Note: the PDK is modified. The flow below ran on ASAP7 with modified .lib files, in which the cells' delays, pin capacitances and power were randomly rescaled. The results are therefore not those of the original ASAP7. The other PDK files (.lef, .gds, wire RC) are unchanged.

<file path="config.mk">
export PLATFORM = asap7
export DESIGN_NAME = seg_display_ctrl_flat
export DESIGN_NICKNAME = d
export VERILOG_FILES = /design/src/rtl/seg_display_ctrl_if.sv /design/src/rtl/seg_display_ctrl.sv /design/src/flat_wrapper.sv
export SDC_FILE = /design/constraint.sdc
export NUM_CORES = 1
export LEC_CHECK = 0
export BUFFER_PORTS_ARGS = -buffer_cell BUFx4_ASAP7_75t_R
export CORE_AREA = 1 1 15.5 12.1
export CORNER = WC
export CTS_CLUSTER_SIZE = 30
export DETAILED_ROUTE_END_ITERATION = 8
export DIE_AREA = 0 0 16.5 13.1
export GPL_TIMING_DRIVEN = 0
export PLACE_DENSITY = 0.7
export SYNTH_ARGS = -nofsm -noshare
export SYNTH_HDL_FRONTEND = slang
export SYNTH_SLANG_ARGS = --single-unit
export WC_NLDM_LIB_FILES = /design/modified/asap7sc7p5t_AO_RVT_SS_nldm_211120.lib /design/modified/asap7sc7p5t_INVBUF_RVT_SS_nldm_220122.lib /design/modified/asap7sc7p5t_OA_RVT_SS_nldm_211120.lib /design/modified/asap7sc7p5t_SIMPLE_RVT_SS_nldm_211120.lib /design/modified/asap7sc7p5t_SEQ_RVT_SS_nldm_220123.lib
</file>
<file path="constraint.sdc">
# times in ps, capacitances in fF
create_clock -name clk -period 975 [get_ports clk]
set_clock_uncertainty 15 [all_clocks]
set_input_delay 97.5 -clock clk [delete_from_list [all_inputs] [get_ports clk]]
set_output_delay 97.5 -clock clk [all_outputs]
set_load 3 [all_outputs]
</file>
<file path="src/rtl/seg_display_ctrl_if.sv">
// seg_display_ctrl_if: register bus between a host and the seven-segment scan controller.
interface seg_display_ctrl_if;
    logic        bus_wen;
    logic        bus_ren;
    logic [1:0]  bus_addr;
    logic [31:0] bus_wdata;
    logic [31:0] bus_rdata;
    logic        bus_ready;
    modport master (output bus_wen, bus_ren, bus_addr, bus_wdata, input bus_rdata, bus_ready);
    modport slave  (input bus_wen, bus_ren, bus_addr, bus_wdata, output bus_rdata, bus_ready);
endinterface

</file>
<file path="src/rtl/seg_display_ctrl.sv">
// seg_display_ctrl: six-digit multiplexed seven-segment driver with blanking dead time and a small register bus.
module seg_display_ctrl #(
    parameter int SCAN_DIV     = 25000,
    parameter int BLANK_CYCLES = 16
) (
    input  logic                clk,
    input  logic                nrst,
    seg_display_ctrl_if.slave   bus,
    output logic [7:0]          segment,
    output logic [5:0]          sel
);
    typedef enum logic [1:0] {IDLE, SHOW, BLANK} state_t;
    localparam logic [19:0] SHOW_END  = 20'(SCAN_DIV - 1);
    localparam logic [19:0] BLANK_END = 20'(BLANK_CYCLES - 1);
    localparam logic [6:0] HEX [16] = '{7'h40, 7'h79, 7'h24, 7'h30, 7'h19, 7'h12, 7'h02, 7'h78,
                                        7'h00, 7'h10, 7'h08, 7'h03, 7'h46, 7'h21, 7'h06, 7'h0E};
    state_t      r_state, w_state_n;
    logic [2:0]  r_idx, w_idx_n;
    logic [19:0] r_cnt, w_cnt_n;
    logic [23:0] r_data;
    logic [5:0]  r_dp, r_mask;
    logic        r_en, r_ready;
    logic [31:0] r_rdata, w_rd, w_status;
    logic [3:0]  w_nib;
    logic [5:0]  w_sel_n;
    logic [7:0]  w_seg_n;
    logic        w_unused;
    assign w_unused = ^bus.bus_wdata[31:24];
    assign w_status = {27'd0, r_state == BLANK, 1'b0, r_idx};
    assign w_rd = bus.bus_addr == 2'd0 ? {8'd0, r_data} :
                  bus.bus_addr == 2'd1 ? {26'd0, r_dp} :
                  bus.bus_addr == 2'd2 ? {18'd0, r_mask, 7'd0, r_en} : w_status;
    always_comb begin
        w_state_n = r_state;
        w_idx_n   = r_idx;
        w_cnt_n   = r_cnt + 20'd1;
        if (!r_en) begin
            w_state_n = IDLE;
            w_idx_n   = 3'd0;
            w_cnt_n   = 20'd0;
        end else begin
            case (r_state)
                IDLE: begin
                    w_state_n = SHOW;
                    w_idx_n   = 3'd0;
                    w_cnt_n   = 20'd0;
                end
                SHOW: if (r_cnt == SHOW_END) begin
                    w_state_n = BLANK;
                    w_cnt_n   = 20'd0;
                end
                BLANK: if (r_cnt == BLANK_END) begin
                    w_state_n = SHOW;
                    w_idx_n   = r_idx == 3'd5 ? 3'd0 : r_idx + 3'd1;
                    w_cnt_n   = 20'd0;
                end
                default: begin
                    w_state_n = IDLE;
                    w_idx_n   = 3'd0;
                    w_cnt_n   = 20'd0;
                end
            endcase
        end
    end
    // Outputs are loaded from the next state so they switch on the same edge as the FSM.
    assign w_nib   = r_data[{w_idx_n, 2'b00} +: 4];
    assign w_sel_n = w_state_n == SHOW ? ~(6'd1 << w_idx_n) : 6'h3F;
    assign w_seg_n = (w_state_n == SHOW && !r_mask[w_idx_n]) ? {~r_dp[w_idx_n], HEX[w_nib]} : 8'hFF;
    always_ff @(posedge clk or negedge nrst) begin
        if (!nrst) begin
            r_state <= IDLE;
            r_idx   <= 3'd0;
            r_cnt   <= 20'd0;
            sel     <= 6'h3F;
            segment <= 8'hFF;
        end else begin
            r_state <= w_state_n;
            r_idx   <= w_idx_n;
            r_cnt   <= w_cnt_n;
            sel     <= w_sel_n;
            segment <= w_seg_n;
        end
    end
    always_ff @(posedge clk or negedge nrst) begin
        if (!nrst) begin
            r_data  <= 24'd0;
            r_dp    <= 6'd0;
            r_mask  <= 6'd0;
            r_en    <= 1'b0;
            r_ready <= 1'b0;
            r_rdata <= 32'd0;
        end else begin
            r_ready <= bus.bus_wen | bus.bus_ren;
            r_rdata <= (bus.bus_ren && !bus.bus_wen) ? w_rd : 32'd0;
            if (bus.bus_wen && bus.bus_addr == 2'd0) r_data <= bus.bus_wdata[23:0];
            if (bus.bus_wen && bus.bus_addr == 2'd1) r_dp <= bus.bus_wdata[5:0];
            if (bus.bus_wen && bus.bus_addr == 2'd2) begin
                r_en   <= bus.bus_wdata[0];
                r_mask <= bus.bus_wdata[13:8];
            end
        end
    end
    assign bus.bus_ready = r_ready;
    assign bus.bus_rdata = r_rdata;
endmodule

</file>
<file path="src/flat_wrapper.sv">
// flat-port wrapper written by rule: the top's interface ports become plain ports
module seg_display_ctrl_flat 
#(
    parameter int SCAN_DIV     = 25000,
    parameter int BLANK_CYCLES = 16
)
  (clk, nrst, segment, sel, bus_bus_wen, bus_bus_ren, bus_bus_addr, bus_bus_wdata, bus_bus_rdata, bus_bus_ready);
  seg_display_ctrl_if bus_i ();
  input  logic clk;
  input  logic nrst;
  output logic [7:0] segment;
  output logic [5:0] sel;
  input wire logic [$bits(bus_i.bus_wen)-1:0] bus_bus_wen;
  input wire logic [$bits(bus_i.bus_ren)-1:0] bus_bus_ren;
  input wire logic [$bits(bus_i.bus_addr)-1:0] bus_bus_addr;
  input wire logic [$bits(bus_i.bus_wdata)-1:0] bus_bus_wdata;
  output wire logic [$bits(bus_i.bus_rdata)-1:0] bus_bus_rdata;
  output wire logic [$bits(bus_i.bus_ready)-1:0] bus_bus_ready;
  assign bus_i.bus_wen = bus_bus_wen;
  assign bus_i.bus_ren = bus_bus_ren;
  assign bus_i.bus_addr = bus_bus_addr;
  assign bus_i.bus_wdata = bus_bus_wdata;
  assign bus_bus_rdata = bus_i.bus_rdata;
  assign bus_bus_ready = bus_i.bus_ready;
  seg_display_ctrl #(.SCAN_DIV(SCAN_DIV), .BLANK_CYCLES(BLANK_CYCLES)) u_core (.clk(clk), .nrst(nrst), .bus(bus_i), .segment(segment), .sel(sel));
endmodule
</file>
<file path="asap7_excerpts/config.mk">
# Excerpt of asap7/config.mk
# The design's config.mk overrides what is set with ?=.
export DONT_USE_CELLS          = *x1p*_ASAP7* *xp*_ASAP7*
export DONT_USE_CELLS          += SDF* ICG*
export IO_PLACER_H             ?= M4
export IO_PLACER_V             ?= M5
export PLACE_DENSITY ?= 0.60
export MIN_ROUTING_LAYER       ?= M2
export MIN_CLK_ROUTING_LAYER   ?= M4
export MAX_ROUTING_LAYER       ?= M7
</file>
<file path="asap7_excerpts/tech.lef">
# Excerpt of asap7/lef/asap7_tech_1x_201209.lef
LAYER M1
  TYPE ROUTING ;
  DIRECTION VERTICAL ;
  PITCH 0.036 ;
  WIDTH 0.018 ;
END M1
LAYER M2
  TYPE ROUTING ;
  DIRECTION HORIZONTAL ;
  WIDTH 0.018 ;
  PITCH 0.045 0.036 ;
END M2
LAYER M3
  TYPE ROUTING ;
  DIRECTION VERTICAL ;
  PITCH 0.036 ;
  WIDTH 0.018 ;
END M3
LAYER M4
  TYPE ROUTING ;
  DIRECTION HORIZONTAL ;
  PITCH 0.048 ;
  WIDTH 0.024 ;
END M4
LAYER M5
  TYPE ROUTING ;
  DIRECTION VERTICAL ;
  PITCH 0.048 ;
  WIDTH 0.024 ;
END M5
LAYER M6
  TYPE ROUTING ;
  DIRECTION HORIZONTAL ;
  PITCH 0.064 ;
  WIDTH 0.032 ;
END M6
LAYER M7
  TYPE ROUTING ;
  DIRECTION VERTICAL ;
  PITCH 0.064 ;
  WIDTH 0.032 ;
  TYPE ROUTING ;
  DIRECTION VERTICAL ;
END M7
# Excerpt of asap7/lef/asap7sc7p5t_28_R_1x_220121a.lef
SITE asap7sc7p5t
  CLASS CORE ;
  SIZE 0.054 BY 0.270 ;
END asap7sc7p5t
</file>
<file path="asap7_excerpts/setRC.tcl">
# Excerpt of asap7/setRC.tcl
# Resistance in kohm and capacitance in fF, per um of wire. Final timing uses extracted values instead.
set_layer_rc -layer M2 -resistance 4.62311E-02 -capacitance 1.84542E-01
set_layer_rc -layer M3 -resistance 3.63251E-02 -capacitance 1.53955E-01
set_layer_rc -layer M4 -resistance 2.03083E-02 -capacitance 1.89434E-01
set_layer_rc -layer M5 -resistance 1.93005E-02 -capacitance 1.71593E-01
set_layer_rc -layer M6 -resistance 1.18619E-02 -capacitance 1.76146E-01
set_layer_rc -layer M7 -resistance 1.25311E-02 -capacitance 1.47030E-01
set_wire_rc -signal -resistance 3.23151E-02 -capacitance 1.73323E-01
set_wire_rc -clock -resistance 5.13971E-02 -capacitance 1.44549E-01
</file>
<file path="asap7_excerpts/modified/cells.lib">
/* Modified .lib (not the original ASAP7 values) */
/* An excerpt, not the whole library; the values are the modified ones that the flow read. It holds,
   for a selection of cell families, the type with the most instances after synthesis (run 1). Some
   cells of the worst setup path after synthesis (run 1) are included. Delay tables are given for
   some arcs of that path, cut to the rows and columns near its slews and loads. Of an arc's
   conditions, only those that set its delay on the path are kept. Further tables are examples, with
   their first few index points only. All files have the units and conditions of the first.
   Everything else is left out. */
/* /design/modified/asap7sc7p5t_AO_RVT_SS_nldm_211120.lib (modified) */
library (asap7sc7p5t_AO_RVT_SS_nldm_211120) {
  delay_model : table_lookup;
  capacitive_load_unit (1,ff);
  leakage_power_unit : "1pW";
  time_unit : "1ps";
  voltage_unit : "1V";
  input_threshold_pct_fall : 50;
  input_threshold_pct_rise : 50;
  nom_voltage : 0.63;
  output_threshold_pct_fall : 50;
  output_threshold_pct_rise : 50;
  slew_lower_threshold_pct_fall : 10;
  slew_lower_threshold_pct_rise : 10;
  slew_upper_threshold_pct_fall : 90;
  slew_upper_threshold_pct_rise : 90;
  lu_table_template (delay_template_7x7_x1) {
    variable_1 : input_net_transition;
    variable_2 : total_output_net_capacitance;
  }
  power_lut_template (power_template_7x7_x1) {
    variable_1 : input_transition_time;
    variable_2 : total_output_net_capacitance;
  }
  cell (AO21x1_ASAP7_75t_R) {
    area : 0.08748;
    leakage_power () {
      value : 1180.72;
    }
    pin (Y) {
      direction : output;
      function : "(A1 * A2) + (B)";
      max_capacitance : 46.08;
      timing () {
        related_pin : "A1";
        timing_sense : positive_unate;
        timing_type : combinational;
        cell_rise (delay_template_7x7_x1) {
          index_1 ("5, 10");
          index_2 ("0.72, 1.44");
          values ( \
            "20.8508, 25.2878", \
            "21.9178, 26.3574" \
          );
        }
      }
      internal_power () {
        related_pin : "B";
        when : "(!A1 * !A2)";
        rise_power (power_template_7x7_x1) {
          index_1 ("5, 10, 20");
          index_2 ("0.72, 1.44, 2.88");
          values ( \
            "0.0924755, 0.0955091, 0.0978275", \
            "0.0897968, 0.0929478, 0.0954853", \
            "0.0848717, 0.0876597, 0.0908167" \
          );
        }
      }
    }
    pin (A1) {
      direction : input;
      capacitance : 0.483636;
    }
    pin (A2) {
      direction : input;
      capacitance : 0.496557;
    }
    pin (B) {
      direction : input;
      capacitance : 0.497393;
    }
  }
}
/* /design/modified/asap7sc7p5t_INVBUF_RVT_SS_nldm_220122.lib (modified) */
library (asap7sc7p5t_INVBUF_RVT_SS_nldm_211120) {
  lu_table_template (delay_template_7x7_x1) {
    variable_1 : input_net_transition;
    variable_2 : total_output_net_capacitance;
  }
  cell (BUFx2_ASAP7_75t_R) {
    area : 0.0729;
    leakage_power () {
      value : 810.937;
    }
    pin (Y) {
      direction : output;
      function : "A";
      max_capacitance : 92.16;
      timing () {
        related_pin : "A";
        timing_sense : positive_unate;
        timing_type : combinational;
        cell_fall (delay_template_7x7_x1) {
          index_1 ("20, 40");
          index_2 ("2.88, 5.76");
          values ( \
            "33.4702, 40.5014", \
            "39.7345, 46.7377" \
          );
        }
      }
    }
    pin (A) {
      direction : input;
      capacitance : 0.47611;
    }
  }
  cell (INVx1_ASAP7_75t_R) {
    area : 0.04374;
    leakage_power () {
      value : 396.008;
    }
    pin (Y) {
      direction : output;
      function : "!A";
      max_capacitance : 46.08;
      timing () {
        related_pin : "A";
        timing_sense : negative_unate;
        timing_type : combinational;
        cell_rise (delay_template_7x7_x1) {
          index_1 ("5, 10");
          index_2 ("0.72, 1.44, 2.88");
          values ( \
            "6.06098, 8.92021, 14.566", \
            "7.14036, 10.0193, 15.6716" \
          );
        }
      }
    }
    pin (A) {
      direction : input;
      capacitance : 0.532465;
    }
  }
}
/* /design/modified/asap7sc7p5t_OA_RVT_SS_nldm_211120.lib (modified) */
library (asap7sc7p5t_OA_RVT_SS_nldm_211120) {
  lu_table_template (delay_template_7x7_x1) {
    variable_1 : input_net_transition;
    variable_2 : total_output_net_capacitance;
  }
  cell (OA211x2_ASAP7_75t_R) {
    area : 0.11664;
    leakage_power () {
      value : 1750.88;
    }
    pin (Y) {
      direction : output;
      function : "(A1 * B * C) + (A2 * B * C)";
      max_capacitance : 92.16;
      timing () {
        related_pin : "A1";
        timing_sense : positive_unate;
        timing_type : combinational;
        cell_rise (delay_template_7x7_x1) {
          index_1 ("5, 10");
          index_2 ("1.44, 2.88, 5.76");
          values ( \
            "21.187, 24.8407, 30.9567", \
            "21.964, 25.6087, 31.7322" \
          );
        }
      }
    }
    pin (A1) {
      direction : input;
      capacitance : 0.556597;
    }
    pin (A2) {
      direction : input;
      capacitance : 0.592126;
    }
    pin (B) {
      direction : input;
      capacitance : 0.448879;
    }
    pin (C) {
      direction : input;
      capacitance : 0.461442;
    }
  }
}
/* /design/modified/asap7sc7p5t_SIMPLE_RVT_SS_nldm_211120.lib (modified) */
library (asap7sc7p5t_SIMPLE_RVT_SS_nldm_211120) {
  lu_table_template (delay_template_7x7_x1) {
    variable_1 : input_net_transition;
    variable_2 : total_output_net_capacitance;
  }
  power_lut_template (power_template_7x7_x1) {
    variable_1 : input_transition_time;
    variable_2 : total_output_net_capacitance;
  }
  cell (AND2x2_ASAP7_75t_R) {
    area : 0.08748;
    pin (Y) {
      direction : output;
      function : "(A * B)";
      max_capacitance : 92.16;
      timing () {
        related_pin : "B";
        timing_sense : positive_unate;
        timing_type : combinational;
        cell_rise (delay_template_7x7_x1) {
          index_1 ("10, 20, 40");
          index_2 ("1.44, 2.88, 5.76");
          values ( \
            "24.8994, 29.6724, 38.0558", \
            "27.6044, 32.3643, 40.777", \
            "32.8898, 37.6302, 46.0244" \
          );
        }
      }
    }
    pin (A) {
      direction : input;
      capacitance : 0.56832;
    }
    pin (B) {
      direction : input;
      capacitance : 0.622793;
    }
  }
  cell (AND3x1_ASAP7_75t_R) {
    area : 0.08748;
    leakage_power () {
      value : 1025.3;
    }
    pin (Y) {
      direction : output;
      function : "(A * B * C)";
      max_capacitance : 46.08;
    }
    pin (A) {
      direction : input;
      capacitance : 0.696808;
    }
    pin (B) {
      direction : input;
      capacitance : 0.649139;
    }
    pin (C) {
      direction : input;
      capacitance : 0.648136;
    }
  }
  cell (MAJx2_ASAP7_75t_R) {
    area : 0.13122;
    leakage_power () {
      value : 1829.64;
    }
    pin (Y) {
      direction : output;
      function : "(A * B) + (A * C) + (B * C)";
      max_capacitance : 92.16;
      timing () {
        related_pin : "A";
        timing_sense : positive_unate;
        timing_type : combinational;
        cell_rise (delay_template_7x7_x1) {
          index_1 ("5, 10, 20");
          index_2 ("1.44, 2.88, 5.76");
          values ( \
            "17.7576, 21.0557, 26.7671", \
            "18.6118, 21.9008, 27.6191", \
            "20.4022, 23.6839, 29.3914" \
          );
        }
      }
    }
    pin (A) {
      direction : input;
      capacitance : 0.705968;
    }
    pin (B) {
      direction : input;
      capacitance : 1.32871;
    }
    pin (C) {
      direction : input;
      capacitance : 1.12093;
    }
  }
  cell (NAND2x1_ASAP7_75t_R) {
    area : 0.08748;
    leakage_power () {
      value : 632.338;
    }
    pin (Y) {
      direction : output;
      function : "(!A) + (!B)";
      max_capacitance : 46.08;
      timing () {
        related_pin : "A";
        timing_sense : negative_unate;
        timing_type : combinational;
        cell_rise (delay_template_7x7_x1) {
          index_1 ("5, 10, 20");
          index_2 ("0.72, 1.44");
          values ( \
            "11.1712, 14.7134", \
            "12.3983, 15.9709", \
            "15.0384, 18.5894" \
          );
        }
      }
    }
    pin (A) {
      direction : input;
      capacitance : 1.11913;
    }
    pin (B) {
      direction : input;
      capacitance : 1.11858;
    }
  }
  cell (NOR2x1_ASAP7_75t_R) {
    area : 0.08748;
    leakage_power () {
      value : 1122.6;
    }
    pin (Y) {
      direction : output;
      function : "(!A * !B)";
      max_capacitance : 46.08;
      timing () {
        related_pin : "A";
        timing_sense : negative_unate;
        timing_type : combinational;
        cell_rise (delay_template_7x7_x1) {
          index_1 ("5, 10, 20");
          index_2 ("0.72, 1.44");
          values ( \
            "12.6897, 16.9213", \
            "14.1749, 18.4379", \
            "16.746, 21.0408" \
          );
        }
      }
      internal_power () {
        related_pin : "B";
        rise_power (power_template_7x7_x1) {
          index_1 ("5, 10");
          index_2 ("0.72, 1.44, 2.88");
          values ( \
            "0.139669, 0.141702, 0.142818", \
            "0.135924, 0.138363, 0.140402" \
          );
        }
      }
    }
    pin (A) {
      direction : input;
      capacitance : 1.03423;
    }
    pin (B) {
      direction : input;
      capacitance : 1.05122;
    }
  }
  cell (OR3x1_ASAP7_75t_R) {
    area : 0.08748;
    leakage_power () {
      value : 709.027;
    }
    pin (Y) {
      direction : output;
      function : "(A) + (B) + (C)";
      max_capacitance : 46.08;
      timing () {
        related_pin : "C";
        timing_sense : positive_unate;
        timing_type : combinational;
        cell_fall (delay_template_7x7_x1) {
          index_1 ("40, 80");
          index_2 ("0.72, 1.44, 2.88, 5.76");
          values ( \
            "53.9584, 59.914, 69.6314, 86.3918", \
            "60.3305, 66.519, 76.4729, 93.3951" \
          );
        }
      }
    }
    pin (A) {
      direction : input;
      capacitance : 0.61508;
    }
    pin (B) {
      direction : input;
      capacitance : 0.572211;
    }
    pin (C) {
      direction : input;
      capacitance : 0.572795;
    }
  }
  cell (OR4x1_ASAP7_75t_R) {
    area : 0.10206;
    pin (Y) {
      direction : output;
      function : "(A) + (B) + (C) + (D)";
      max_capacitance : 46.08;
      timing () {
        related_pin : "D";
        timing_sense : positive_unate;
        timing_type : combinational;
        cell_fall (delay_template_7x7_x1) {
          index_1 ("20, 40, 80");
          index_2 ("1.44, 2.88, 5.76, 11.52");
          values ( \
            "71.3047, 82.2074, 100.265, 132.195", \
            "74.7545, 85.6486, 103.706, 135.681", \
            "80.7622, 91.6961, 109.858, 141.861" \
          );
        }
      }
    }
    pin (A) {
      direction : input;
      capacitance : 0.620467;
    }
    pin (B) {
      direction : input;
      capacitance : 0.571066;
    }
    pin (C) {
      direction : input;
      capacitance : 0.566555;
    }
    pin (D) {
      direction : input;
      capacitance : 0.58794;
    }
  }
  cell (TIEHIx1_ASAP7_75t_R) {
    area : 0.04374;
    leakage_power () {
      value : 0.54169;
    }
    pin (H) {
      direction : output;
      function : "1";
    }
  }
  cell (XOR2x2_ASAP7_75t_R) {
    area : 0.16038;
    leakage_power () {
      value : 3159.87;
    }
    pin (Y) {
      direction : output;
      function : "(A * !B) + (!A * B)";
      max_capacitance : 92.16;
      timing () {
        related_pin : "B";
        timing_sense : negative_unate;
        timing_type : combinational;
        when : "A";
        cell_rise (delay_template_7x7_x1) {
          index_1 ("10, 20, 40, 80");
          index_2 ("1.44, 2.88, 5.76");
          values ( \
            "50.2594, 56.2973, 66.7092", \
            "53.8246, 59.8675, 70.2702", \
            "60.5326, 66.5589, 76.979", \
            "70.5364, 76.5475, 86.9855" \
          );
        }
      }
    }
    pin (A) {
      direction : input;
      capacitance : 0.965871;
    }
    pin (B) {
      direction : input;
      capacitance : 1.02732;
    }
  }
}
/* /design/modified/asap7sc7p5t_SEQ_RVT_SS_nldm_220123.lib (modified) */
library (asap7sc7p5t_SEQ_RVT_SS_nldm_220123) {
  lu_table_template (delay_template_7x7) {
    variable_1 : input_net_transition;
    variable_2 : total_output_net_capacitance;
  }
  power_lut_template (passive_power_template_7x1) {
    variable_1 : input_transition_time;
  }
  cell (DFFASRHQNx1_ASAP7_75t_R) {
    area : 0.37908;
    leakage_power () {
      value : 2482.72;
    }
    pin (QN) {
      direction : output;
      function : "IQN";
      max_capacitance : 46.08;
      timing () {
        related_pin : "CLK";
        timing_sense : non_unate;
        timing_type : rising_edge;
        cell_fall (delay_template_7x7) {
          index_1 ("5, 10, 20");
          index_2 ("0.72, 1.44");
          values ( \
            "55.4383, 61.8919", \
            "56.7024, 63.1706", \
            "59.2565, 65.7085" \
          );
        }
      }
    }
    pin (CLK) {
      direction : input;
      capacitance : 0.455681;
      internal_power () {
        when : "(!D * !RESETN * !SETN * !QN)";
        rise_power (passive_power_template_7x1) {
          index_1 ("5, 10, 20");
          values ( \
            "0.163446, 0.162236, 0.160319" \
          );
        }
      }
    }
    pin (D) {
      direction : input;
      capacitance : 0.554202;
    }
    pin (RESETN) {
      direction : input;
      capacitance : 0.739226;
    }
    pin (SETN) {
      direction : input;
      capacitance : 1.07773;
    }
    ff (IQN,IQNN) {
      clear : "!SETN";
      clocked_on : "CLK";
      next_state : "!D";
      preset : "!RESETN";
    }
  }
}
</file>
Results with the modified .lib:
* Yosys cells after proc, flatten, opt, wreduce, memory -nomap -nowiden
Memories as Yosys holds them, arrays and structs flattened. Cells that the tools add are included.
Word-level totals: flip-flop bits (word level) 109, memory bits (read-only) 112, input bits 38, output and inout bits 47, logic and storage cells 63, memories kept 1
Cells by class: $add $sub $neg 2, order comparisons 2, equality and inequality tests 8, shift operators 2, muxes and demuxes 24, bitwise gates (word level) 4, reductions and logical operators 9
Memory list:
- (name not given) | words 16, width 7, rd ports 1, clocked after memory_dff 0, write ports 0, RTL line seg_display_ctrl.sv:68 | assign w_seg_n = (w_state_n == SHOW && !r_mask[w_idx_n]) ? {~r_dp[w_idx_n], HEX[w_nib]} : 8'hFF;
Operators by type and width (number):
- $mux W32 | 3
- $mux W20 | 3
- $pmux W20 S2 | 1
- $shiftx A24 B6 Y4 | 1
- $add A20 B1 Y20 const B | 1
- $eq A20 B15 Y1 const B | 1
- $eq A20 B4 Y1 const B | 1
- $mux W14 | 1
- $mux W7 | 2
- $mux W3 | 3
- $mux W8 | 1
- $bmux W1 S3 | 2
- $eq A2 B1 Y1 const B | 3
- $mux W2 | 3
- $mux W6 | 1
- $not A6 Y6 | 1
- $pmux W2 S3 | 1
- $pmux W3 S2 | 1
- $shl A1 B3 Y6 const A | 1
- $ge A5 B5 Y1 const B | 1
- $logic_and A1 B1 Y1 | 5
- $not A4 Y5 | 1
- $eq A2 B2 Y1 const B | 2
- $logic_not A2 Y1 | 2
- 7 further kinds | 9

* Longest topological paths before layout
Gate-level depths: netlist (run 1).
word-level depth 11, gate-level depth with buffers 14, depth with buffers taken out 10

* Worst setup path before layout (run 1)
Ideal clock, no wire load.
kind reg-to-reg, start point register u_core.r_cnt[0], end point register u_core.r_cnt[19], setup time 23.0 ps, arrival time 732.2 ps, required time 937.0 ps, setup slack 204.8 ps, stages on the path, launching flop included 11, path buffers 1, clock period less this slack 770.2 ps, cells stage by stage DFFASRHQNx1 -> BUFx2 -> OR4x1 -> OR4x1 -> OR3x1 -> OR5x1 -> OR3x1 -> OR3x1 -> OR3x1 -> XOR2x2 -> AND2x2
Between the ends: cells in the longest elaborated chain, start to end 4, elaborated cells between the ends (all ways) 7, those cells by class add/sub: 1; eq/ne: 2; mux: 4
Ends and longest elaborated chain:
- start, declared | RTL line seg_display_ctrl.sv:19 | logic [19:0] r_cnt, w_cnt_n;
- start signal, assigned | RTL line seg_display_ctrl.sv:79 | r_cnt <= w_cnt_n;
- $add A20 B1 Y20 (tied with other cells) | RTL line seg_display_ctrl.sv:36 | w_cnt_n = r_cnt + 20'd1;
- $mux W20, on equally long branches | RTL line seg_display_ctrl.sv:52, seg_display_ctrl.sv:48
- $pmux W20 S2 (*) | RTL line seg_display_ctrl.sv:42 | case (r_state)
- $mux W20 (*) | RTL line seg_display_ctrl.sv:37 | if (!r_en) begin
- via u_core.w_cnt_n[19] | RTL line seg_display_ctrl.sv:19
The timed path passes the listed nets; every way through them passes the cells marked *. A chain may end at the register's enable or synchronous reset.

* Worst setup path after layout (run 1)
Same ends and word-level chain as after synthesis.

* The excerpt's cells in the synthesized netlist (run 1)
Instances and area:
- DFFASRHQNx1 | number 101, area of all instances 38.287 um^2
- INVx1 | number 71, area of all instances 3.106 um^2
- NOR2x1 | number 50, area of all instances 4.374 um^2
- AO21x1 | number 47, area of all instances 4.112 um^2
- BUFx2 | number 39, area of all instances 2.843 um^2
- NAND2x1 | number 38, area of all instances 3.324 um^2
- AND3x1 | number 31, area of all instances 2.712 um^2
- AND2x2 | number 27, area of all instances 2.362 um^2
- OR3x1 | number 21, area of all instances 1.837 um^2
- OA211x2 | number 13, area of all instances 1.516 um^2
- OR4x1 | number 9, area of all instances 0.919 um^2
- XOR2x2 | number 5, area of all instances 0.802 um^2
- MAJx2 | number 1, area of all instances 0.131 um^2
- TIEHIx1 | number 1, area of all instances 0.044 um^2
- other types (20) | number 82, area of all instances 10.498 um^2
- all cells | number 536, area of all instances 76.866 um^2

* Cell delays on the worst setup path before layout (run 1)
Ideal clock, no wire load.
Start of the path: kind reg-to-reg, clock arrival at the launching flip-flop 0.0 ps
Arc by arc:
- DFFASRHQNx1 | pins CLK -> QN, transitions rise -> fall, slew at the input 0.0 ps, fanout 1, load capacitance 0.48 fF, arc delay 52.0 ps, output arrival 52.0 ps
- BUFx2 | pins A -> Y, transitions fall -> fall, slew at the input 21.9 ps, fanout 6, load capacitance 5.08 fF, arc delay 39.4 ps, output arrival 91.4 ps
- OR4x1 | pins D -> Y, transitions fall -> fall, slew at the input 28.7 ps, fanout 5, load capacitance 3.95 fF, arc delay 90.4 ps, output arrival 181.8 ps
- OR4x1 | pins D -> Y, transitions fall -> fall, slew at the input 58.8 ps, fanout 4, load capacitance 2.87 fF, arc delay 88.4 ps, output arrival 270.3 ps
- OR3x1 | pins C -> Y, transitions fall -> fall, slew at the input 48.0 ps, fanout 5, load capacitance 3.83 fF, arc delay 76.5 ps, output arrival 346.8 ps
- OR5x1 | pins E -> Y, transitions fall -> fall, slew at the input 52.9 ps, fanout 4, load capacitance 2.87 fF, arc delay 104.4 ps, output arrival 451.2 ps
- OR3x1 | pins C -> Y, transitions fall -> fall, slew at the input 52.8 ps, fanout 4, load capacitance 2.87 fF, arc delay 71.8 ps, output arrival 523.0 ps
- OR3x1 | pins C -> Y, transitions fall -> fall, slew at the input 43.4 ps, fanout 4, load capacitance 2.87 fF, arc delay 70.2 ps, output arrival 593.1 ps
- OR3x1 | pins C -> Y, transitions fall -> fall, slew at the input 43.1 ps, fanout 2, load capacitance 1.66 fF, arc delay 61.9 ps, output arrival 655.0 ps
- XOR2x2 | pins B -> Y, transitions fall -> rise, slew at the input 30.6 ps, fanout 1, load capacitance 0.62 fF, arc delay 53.9 ps, output arrival 709.0 ps
- AND2x2 | pins B -> Y, transitions rise -> rise, slew at the input 14.7 ps, fanout 1, load capacitance 0.55 fF, arc delay 23.2 ps, output arrival 732.2 ps
At the end point: arrival time 732.2 ps, required time 937.0 ps, setup slack 204.8 ps

Results with the modified .lib:
==> reports/qor.txt, run 1 <==
Status: complete, no violations
Ports: 85
Cts hold-fix bufs: 0
Total Power: 0.000174 W
Reg2reg start: u_core.r_cnt[0]
RSZ-0062 raised after global routing: no
Period utilization: 0.844
Final Hold Fails: 0
Final instance area: 92.7 um^2
IO Port Bufs: 66
Global route overflow: 0
Synth async-reset ratio: 1.00
GPL Wtd Cong: 0.581
First-pass GRT wire length: 2510 um
Placed inst area: 91.3 um^2
Tmin final: 822 ps
Layout cell share with drive strength beyond 1: 0.264
Slew HR: 0.517
Core area: 156 um^2
Ranking of synthesized cells by area: DFFASRHQNx1 50%, NOR2x1 5.7%, AO21x1 5.3%, NAND2x1 4.3%, INVx1 4.0%
Ant. Diodes: 0
Clock sinks: 101
Yosys top cell area share: 0.498
CTS clk-pin slew, worst paths: 38 ps
Critical path's largest stage delay: 111 ps
CP Capture Type: flop
CP startpoint: u_core.r_cnt[0]
CTS tree: built
Worst setup SP type: flop
Maxcap violations: 0
Die H: 13.1 um
Kind of critical path: flop to flop
Wirelength, routed: 1570 um
Clock Latency Late Sink: 87 ps
PwrDens: 1870 nW/um^2
Part of the Yosys area used for sequential elements: 0.498
Main synth FF type: DFFASRHQNx1
CP Data Required Time: 1029 ps
P&R area growth vs syn: 20.7%
Worst-Margin Slew: 154 ps
Yosys cell types: 34
Clock tree buffer depth: 2
Clk root buf: BUFx4
R2R setup slack: 153 ps
Via-to-Cell Ratio: 6.77
Post-Syn Instances: 536
Max Clk Rate: 1220 MHz
Post-CTS setup buffer count: 0
Mean routed wirelength per cell: 1.94 um
DRC Markers: 0
CP bufs+invs: 1
Routed Antenna Nets: 0
Peak supply drop: 0.000839 V
H-tree depth: 3
Row count: 40
Synth Cell Area: 76.9 um^2
Die width: 16.5 um
GR Util All Layers: 0.0918
Final setup fails: 0
Max-slew violations: 0
Min-Delay Path Class: input pin to asynchronous set/reset pin
CP Cell Sequence: BUFx2 -> OR4x1 -> OR4x1 -> OR3x1 -> OR5x1 -> OR3x1 -> OR3x1 -> OR3x1 -> XOR2x2 -> AND2x2
Die ar.: 216 um^2
Largest net degree at the start of global routing: 43
Vias in the first global route: 5147
FF-to-FF End: u_core.r_cnt[19]
Setup TNS: 0 ps
Initial DRC count: 104
Synthesis-stage register bit count: 101
CP dominant cell by count: OR3x1
NumNets Final: 760
CTS resizes: 0
Total CTS buffers: 9
Pre-antenna DRT Iters: 4
Starting Density: 0.492
Via count: 5453
Crit-path leading delay family: simple AND/OR/NAND/NOR gates
Pleak: 576 nW
Post-synth top area cell: DFFASRHQNx1
Average cell area after synthesis: 0.143 um^2
Synth warn: 1
Crit path max fanout: 6
Post-detail-place hpwl: 1230 um
R2R depth: 10
Data arrival, critical path: 876 ps
Slowest cell on the critical path: OR5x1
[power by group]
group          switching (W)  total (W)  internal, W
Sequential        0.00000908  0.0000717    0.0000625
Combinational      0.0000299  0.0000557    0.0000254
Clock              0.0000329  0.0000461    0.0000132
Total              0.0000719   0.000174     0.000101
[stage by stage]
stage               utilization  cells  hold WS [ps]  setup slack (ps)
finish                    0.593    806          19.2               153
global route              0.593    806          13.1               136
CTS                       0.593    806          18.4               159
detailed placement        0.584    791          44.4               165
global placement          0.580    789          45.1               175
floorplan                     -    643          42.9               205
[synth_stat cells (all sizes together) (6+ instances only)]
library cell,count
AO221,6
OA211,13
OAI22,6
BUF,39
NOR2,50
OR3,21
OAI21,7
OR4,9
AOI211,6
AND4,10
AO21,47
OR2,10
AND3,31
NAND2,38
AND2,27
DFFASRHQN,101
OA21,7
INV,71
[worst max-delay path by stage]
stage	depth (start not counted)	slack [ps]	endpoint
2_1_floorplan	10	205	u_core.r_cnt[19]
3_3_place_gp	10	175	u_core.r_cnt[19]
3_5_place_dp	10	165	u_core.r_cnt[19]
4_1_cts	10	159	u_core.r_cnt[19]
5_1_grt	10	136	u_core.r_cnt[19]
6_report	10	153	u_core.r_cnt[19]
[cells in the final DEF, fill, tap and decap left out, types with 2 or more instances in the layout]
cell type / instances
DFFASRHQNx1: 101
AND4x1: 10
OA31x2: 2
INVx1: 71
AOI22x1: 2
AO221x1: 6
OR5x1: 3
INVx3: 2
TIEHIx1: 101
OA211x2: 13
OR3x1: 21
XOR2x2: 5
BUFx2: 39
BUFx16f: 2
AND5x1: 4
TIELOx1: 8
OR4x1: 9
OAI22x1: 6
AO21x1: 47
OA21x2: 7
AO211x2: 2
NAND3x1: 2
BUFx4: 75
NOR2x1: 50
NOR3x1: 2
INVx6: 2
AOI21x1: 5
AND3x1: 31
OA33x2: 2
AOI211x1: 6
OAI21x1: 7
AO32x1: 3
OR2x2: 10
NAND2x1: 38
AND2x2: 27
[worst register-to-register path, stage by stage, from the launching register on]
cell and delay, ps:
DFFASRHQNx1 63, BUFx2 41, OR4x1 97, OR4x1 93
OR3x1 81, OR5x1 112, OR3x1 79, OR3x1 78
OR3x1 67, XOR2x2 56, AND2x2 24
[per-layer routing]
metal | up-vias | track usage | routed length (um)
M1 | 2045 | - | -
M2 | 3005 | 0.216 | 572
M3 | 355 | 0.179 | 758
M4 | 48 | 0.0395 | 197
M5 | 0 | 0.0182 | 39
M6 | 0 | 0 | 0
M7 | - | 0 | 0
[cells by family (layout without fill, tap and decap cells)]
family                     Yosys count  after routing  share of synthesized area
AOI/OAI and AO/OA                  110            110                      0.166
DFF                                101            101                      0.498
and+or+nand+nor                    207            207                      0.246
other                                2            109                    0.00114
xor gates and xnor gates             5              5                     0.0104
adders and majority gates            1              1                    0.00171
buffers and inverters              110            193                     0.0774
[flip-flops by register name, indices dropped and copies added (netlist names)]
register	cells
u_core.r_data	24
u_core.r_dp	6
u_core.r_cnt	20
u_core.segment	8
u_core.r_idx	3
u_core.r_state	2
u_core.bus.bus_rdata	24
u_core.r_mask	6
u_core.sel	6
u_core.bus.bus_ready	1
u_core.r_en	1
[cell type report]
class                           instances  area (um^2)
Buffer                                 39         2.84
Clock buffer                            9        0.919
Clock inverter                          6        0.569
Fill cell                             838         63.6
Inverter                               71         3.11
Multi-Input combinational cell        323         32.5
Sequential cell                       101         38.3
Tap cell                               80         2.33
Tie cell                              109         4.77
Timing Repair Buffer                   68         7.38
No activity file was read; power rests on OpenSTA's default activity.
==> run 2: changes to the inputs <==
--- a/config.mk
+++ b/config.mk
@@ -12,7 +12,7 @@
 export DETAILED_ROUTE_END_ITERATION = 8
 export DIE_AREA = 0 0 16.5 13.1
 export GPL_TIMING_DRIVEN = 0
-export PLACE_DENSITY = 0.7
+export PLACE_DENSITY = 0.73
 export SYNTH_ARGS = -nofsm -noshare
 export SYNTH_HDL_FRONTEND = slang
 export SYNTH_SLANG_ARGS = --single-unit
==> constraint.sdc (replaced) <==
# times in ps, capacitances in fF
create_clock -name clk -period 730 [get_ports clk]
set_clock_uncertainty 15 [all_clocks]
set_input_delay 73 -clock clk [delete_from_list [all_inputs] [get_ports clk]]
set_output_delay 73 -clock clk [all_outputs]
set_load 3 [all_outputs]
Results with the modified .lib:
==> run 2 against run 1 <==
Compared with the run above:
- utilization up 1.5 points
- total power increased by 38%
- hold slack got worse by 13 ps
- cell area grew 2.5%
==> reports/qor.txt, run 2 (synthesized netlist as in run 1, its figures left out) <==
Wl on M2: 578 um
First-pass GRT wire length: 2470 um
M4 Wirelength: 199 um
Data arrival, critical path: 762 ps
Kind of critical path: flop to flop
Final instance area: 95.1 um^2
Status: complete, no violations
Clock tree buffer depth: 2
Vias in the first global route: 5002
Via-to-Cell Ratio: 6.65
Layout fillers: 807
Period utilization: 0.973
Total Power: 0.000239 W
Largest net degree at the start of global routing: 41
Wirelength, routed: 1550 um
Reg2reg start: u_core.r_cnt[0]
CTS tree: built
R2R setup slack: 20 ps
Min-Delay Path Class: input pin to flop
Tmin final: 710 ps
Net Switching: 0.000101 W
Clock Power Share: 0.284
Clock Latency Late Sink: 89 ps
GR Util All Layers: 0.0896
Slew HR: 0.527
Die ar.: 216 um^2
DRC Markers: 0
Max Clk Rate: 1410 MHz
Most frequent cells in the layout: 101 x DFFASRHQNx1, 101 x TIEHIx1, 75 x BUFx4, 71 x INVx1, 54 x BUFx2
Crit path max fanout: 6
Starting Density: 0.492
Comb pwr share: 0.315
Placed inst area: 91.3 um^2
Total CTS buffers: 9
Initial DRC count: 180
Hold path start: bus_bus_wdata[17]
Net Sw Frac: 0.421
CP Capture Type: flop
Ports: 85
RSZ-0062 raised after global routing: no
Clk root buf: BUFx4
M3 routed wirelength: 739 um
Die H: 13.1 um
P&R area growth vs syn: 23.7%
Maxcap violations: 0
Ant. Diodes: 0
Routed Antenna Nets: 0
Mean routed wirelength per cell: 1.87 um
Worst setup SP type: flop
PwrDens: 2520 nW/um^2
Final setup fails: 0
Global route overflow: 0
Max-slew violations: 0
Layout Utilization: 0.608
Flop pwr share: 0.400
Pre-antenna DRT Iters: 4
Via count: 5506
H-tree depth: 3
Post-detail-place hpwl: 1180 um
GPL Wtd Cong: 0.578
Pleak: 591 nW
NumNets Final: 781
Worst-Margin Slew: 151 ps
Final Hold Fails: 0
Core area: 156 um^2
Layout cell share with drive strength beyond 1: 0.287
Die width: 16.5 um
CP Data Required Time: 781 ps
CP startpoint: u_core.r_cnt[0]
IO Port Bufs: 66
Peak supply drop: 0.00123 V
Clock sinks: 101
Row count: 40
Int Pwr: 0.000138 W
CTS clk-pin slew, worst paths: 43 ps
-- run 2: cell types whose count changed in the layout (fill, tap and decap cells not counted), sizes merged --
cell,change
CKINVDC,+2
INV,-1
BUF,+21
-- run 2: path summary, 6_finish.rpt --
path	end	cells after the start
min reg2reg	u_core.bus.bus_rdata[11]	1
min	u_core.r_data[17]	2
min in group asynchronous	u_core.r_cnt[10]	2
max	u_core.r_cnt[19]	10
max reg2reg	u_core.r_cnt[19]	10
max in group asynchronous	u_core.segment[7]	4
-- run 2: final cells by class --
| cell class | count | area (um^2) | area share |
|---|---|---|---|
| sequential | 101 | 38.3 | 0.403 |
| multi-input combinational | 323 | 32.6 | 0.342 |
| timing repair buffer | 89 | 8.97 | 0.0943 |
| tie | 109 | 4.77 | 0.0501 |
| inverter | 71 | 3.11 | 0.0327 |
| buffer | 39 | 2.93 | 0.0308 |
| tap | 80 | 2.33 | 0.0245 |
| clock inverter | 7 | 1.21 | 0.0127 |
| clock buffer | 9 | 0.919 | 0.00966 |
-- run 2: metal layers --
layer / track usage / share of wire / up-vias
M6: 0 / 0 / 0
M4: 0.0341 / 0.13 / 50
M1: - / - / 2088
M2: 0.219 / 0.37 / 3003
M7: 0 / 0 / -
M5: 0.0199 / 0.022 / 0
M3: 0.170 / 0.48 / 365
-- run 2: critical path, cell delays in order (launching register included) --
cell and delay (ps):
DFFASRHQNx1 65, BUFx3 36, OR4x1 71, OR4x1 80, OR3x2 82, OR5x1 85
OR3x1 60, OR3x1 58, OR3x1 58, XOR2x2 54, AND2x2 24
-- run 2: per-stage QoR --
stage	instances	TNS, ps	hold WS, ps	worst slack, ps
after floorplan	643	-15.1	28.4	-15.1
after global placement	789	-45.3	45.2	-44.0
after detailed placement	791	-67.5	45.5	-54.8
after CTS	812	0	2.77	14.2
after global routing	828	0	0.305	4.45
final	828	0	6.47	19.7
-- run 2: repair_timing --
action	4_1_cts	5_1_grt
setup endpoints to repair	2	1
gates resized for setup	1	0
setup buffers	4	0
hold buffers	1	16
pin swaps	6	1
endpoints found under the hold margin	29	21
-- run 2: power groups by stage --
stage | clock network, W | logic [W] | registers [W]
2_1_floorplan | 0 | 0.0000571 | 0.0000958
3_3_place_gp | 0 | 0.0000726 | 0.0000979
3_5_place_dp | 0 | 0.0000741 | 0.0000980
4_1_cts | 0.0000692 | 0.0000745 | 0.0000958
5_1_grt | 0.0000728 | 0.0000795 | 0.0000966
6_report | 0.0000679 | 0.0000755 | 0.0000958
==> run 3: changes to the inputs <==
--- a/config.mk
+++ b/config.mk
@@ -6,13 +6,16 @@
 export NUM_CORES = 1
 export LEC_CHECK = 0
 export BUFFER_PORTS_ARGS = -buffer_cell BUFx4_ASAP7_75t_R
+export CAP_MARGIN = 20
 export CORE_AREA = 1 1 15.5 12.1
 export CORNER = WC
 export CTS_CLUSTER_SIZE = 30
 export DETAILED_ROUTE_END_ITERATION = 8
 export DIE_AREA = 0 0 16.5 13.1
+export GPL_ROUTABILITY_DRIVEN = 0
 export GPL_TIMING_DRIVEN = 0
 export PLACE_DENSITY = 0.73
+export RECOVER_POWER = 50
 export SYNTH_ARGS = -nofsm -noshare
 export SYNTH_HDL_FRONTEND = slang
 export SYNTH_SLANG_ARGS = --single-unit
Results with the modified .lib:
==> run 3 against run 2 <==
Compared with the run above:
- critical path depth unchanged
- flip-flop and latch count unchanged
- utilization decreased by 0.34 points
- clock-buffer cell count unchanged
- cell area decreased by 0.55%
- hold slack about the same
- global-route usage unchanged
- maximum frequency increased by 0.11%
- critical path type unchanged
- clock power about the same
==> reports/qor.txt, run 3 (synthesized netlist as in run 1, its figures left out) <==
Data arrival, critical path: 761 ps
Final instance area: 94.6 um^2
R2R depth: 10
M4 Wirelength: 186 um
Mean routed wirelength per cell: 1.88 um
RSZ-0062 raised after global routing: no
DRC Markers: 0
M3 routed wirelength: 744 um
Kind of critical path: flop to flop
Peak supply drop: 0.00123 V
Row count: 40
Clock Latency Late Sink: 89 ps
H-tree depth: 3
Area of the multi-input gates: 32.6 um^2
Period utilization: 0.972
Crit path max fanout: 6
Initial DRC count: 227
Hold path cells: 2
GR Util All Layers: 0.0896
Clk root buf: BUFx4
GRT busiest layer: M2
Layout fillers: 812
Pre-CTS setup slack: -54.8 ps
CTS tree: built
Max Clk Rate: 1410 MHz
Maxcap violations: 0
GR Util M2: 0.219
P&R area growth vs syn: 23.0%
Grt M4 use: 0.0341
Reg2reg start: u_core.r_cnt[0]
Slew HR: 0.163
Routed Antenna Nets: 0
Placed inst area: 91.3 um^2
Vias in the first global route: 5002
Ant. Diodes: 0
Wirelength, routed: 1550 um
Hold path start: bus_bus_wdata[23]
Die H: 13.1 um
IO Port Bufs: 66
CTS clk-pin slew, worst paths: 44 ps
PwrDens: 2520 nW/um^2
R2R setup slack: 21 ps
Post-detail-place hpwl: 1180 um
Worst setup SP type: flop
CP Capture Type: flop
Status: complete, no violations
Min-Delay Path Class: input pin to flop
Wl on M2: 586 um
Worst-Margin Slew: 268 ps
Max-slew violations: 0
Die width: 16.5 um
Total CTS buffers: 9
Pre-antenna DRT Iters: 4
Clock tree buffer depth: 2
Reg area: 38.3 um^2
Via-to-Cell Ratio: 6.72
Largest net degree at the start of global routing: 41
Hold Path Sink: u_core.r_data[23]
Die ar.: 216 um^2
Global route overflow: 0
FF-to-FF End: u_core.r_cnt[19]
Final Hold Fails: 0
Pleak: 585 nW
Final setup fails: 0
Final worst slack: 20.5 ps
Ports: 85
NumNets Final: 781
Via count: 5565
Layout cell share with drive strength beyond 1: 0.287
Clock sinks: 101
Starting Density: 0.492
Core area: 156 um^2
Tmin final: 709 ps
CP Data Required Time: 781 ps
M3 usage: 0.170
First-pass GRT wire length: 2470 um
Most frequent cells in the layout: 101 x DFFASRHQNx1, 101 x TIEHIx1, 74 x BUFx4, 71 x INVx1, 57 x BUFx2
-- run 3: cell types whose count changed in the layout (fill, tap and decap cells not counted) --
cell | before | now
BUFx16f | 2 | 0
BUFx2 | 54 | 57
BUFx4 | 75 | 74
-- run 3: area by class of cell --
cell class,count,area share
plain buffers,39,0.0310
clock buffers,9,0.00971
clock inverters,7,0.0128
inverters,71,0.0328
multi-input cells,323,0.344
flip-flops and latches,101,0.405
well taps,80,0.0247
tie cells,109,0.0504
repair buffers,89,0.0893
-- run 3: layer usage --
metal	part of all wire	vias up
M7	0	-
M1	-	2088
M6	0.0013	0
M4	0.12	50
M5	0.023	3
M3	0.48	371
M2	0.38	3053
-- run 3: worst max path at each step --
stage	depth (start not counted)	startpoint	end	slack [ps]
5_1_grt	10	u_core.r_cnt[0]	u_core.r_cnt[19]	4
2_1_floorplan	10	u_core.r_cnt[1]	u_core.r_cnt[19]	-15
6_report	10	u_core.r_cnt[0]	u_core.r_cnt[19]	21
4_1_cts	10	u_core.r_cnt[0]	u_core.r_cnt[19]	14
3_3_place_gp	10	u_core.r_cnt[1]	u_core.r_cnt[19]	-44
3_5_place_dp	10	u_core.r_cnt[1]	u_core.r_cnt[19]	-55
-- run 3: through the flow --
step / setup TNS, ps / utilization / instances / hold slack, ps / power (W)
after global routing: 0 / 0.605 / 828 / 0.305 / 0.000248
after CTS: 0 / 0.601 / 812 / 2.77 / 0.000239
after global placement: -45.3 / 0.580 / 789 / 45.2 / 0.000171
after detailed placement: -67.5 / 0.584 / 791 / 45.5 / 0.000172
after floorplan: -15.1 / - / 643 / 28.4 / 0.000153
final: 0 / 0.605 / 828 / 6.49 / 0.000239
-- run 3: repair_timing --
| item | CTS | global route |
|---|---|---|
| hold buffers | 1 | 16 |
| cloned | 0 | 0 |
| resized for setup | 1 | 0 |
| endpoints found under the hold margin | 29 | 21 |
| endpoints found under the setup margin | 2 | 1 |
| pin swaps | 6 | 1 |
| setup buffers | 4 | 0 |
-- run 3: power by group --
group | switching, W | total [W] | leakage [nW] | internal (W)
logic | 0.0000399 | 0.0000748 | 434 | 0.0000345
registers | 0.0000122 | 0.0000959 | 137 | 0.0000835
clock network | 0.0000485 | 0.0000679 | 14.2 | 0.0000194
total | 0.000101 | 0.000239 | 585 | 0.000137
-- run 3: critical path, stage by stage (launching register included) --
cell	delay [ps]
DFFASRHQNx1	65
BUFx3	36
OR4x1	71
OR4x1	79
OR3x2	82
OR5x1	84
OR3x1	60
OR3x1	58
OR3x1	58
XOR2x2	54
AND2x2	24
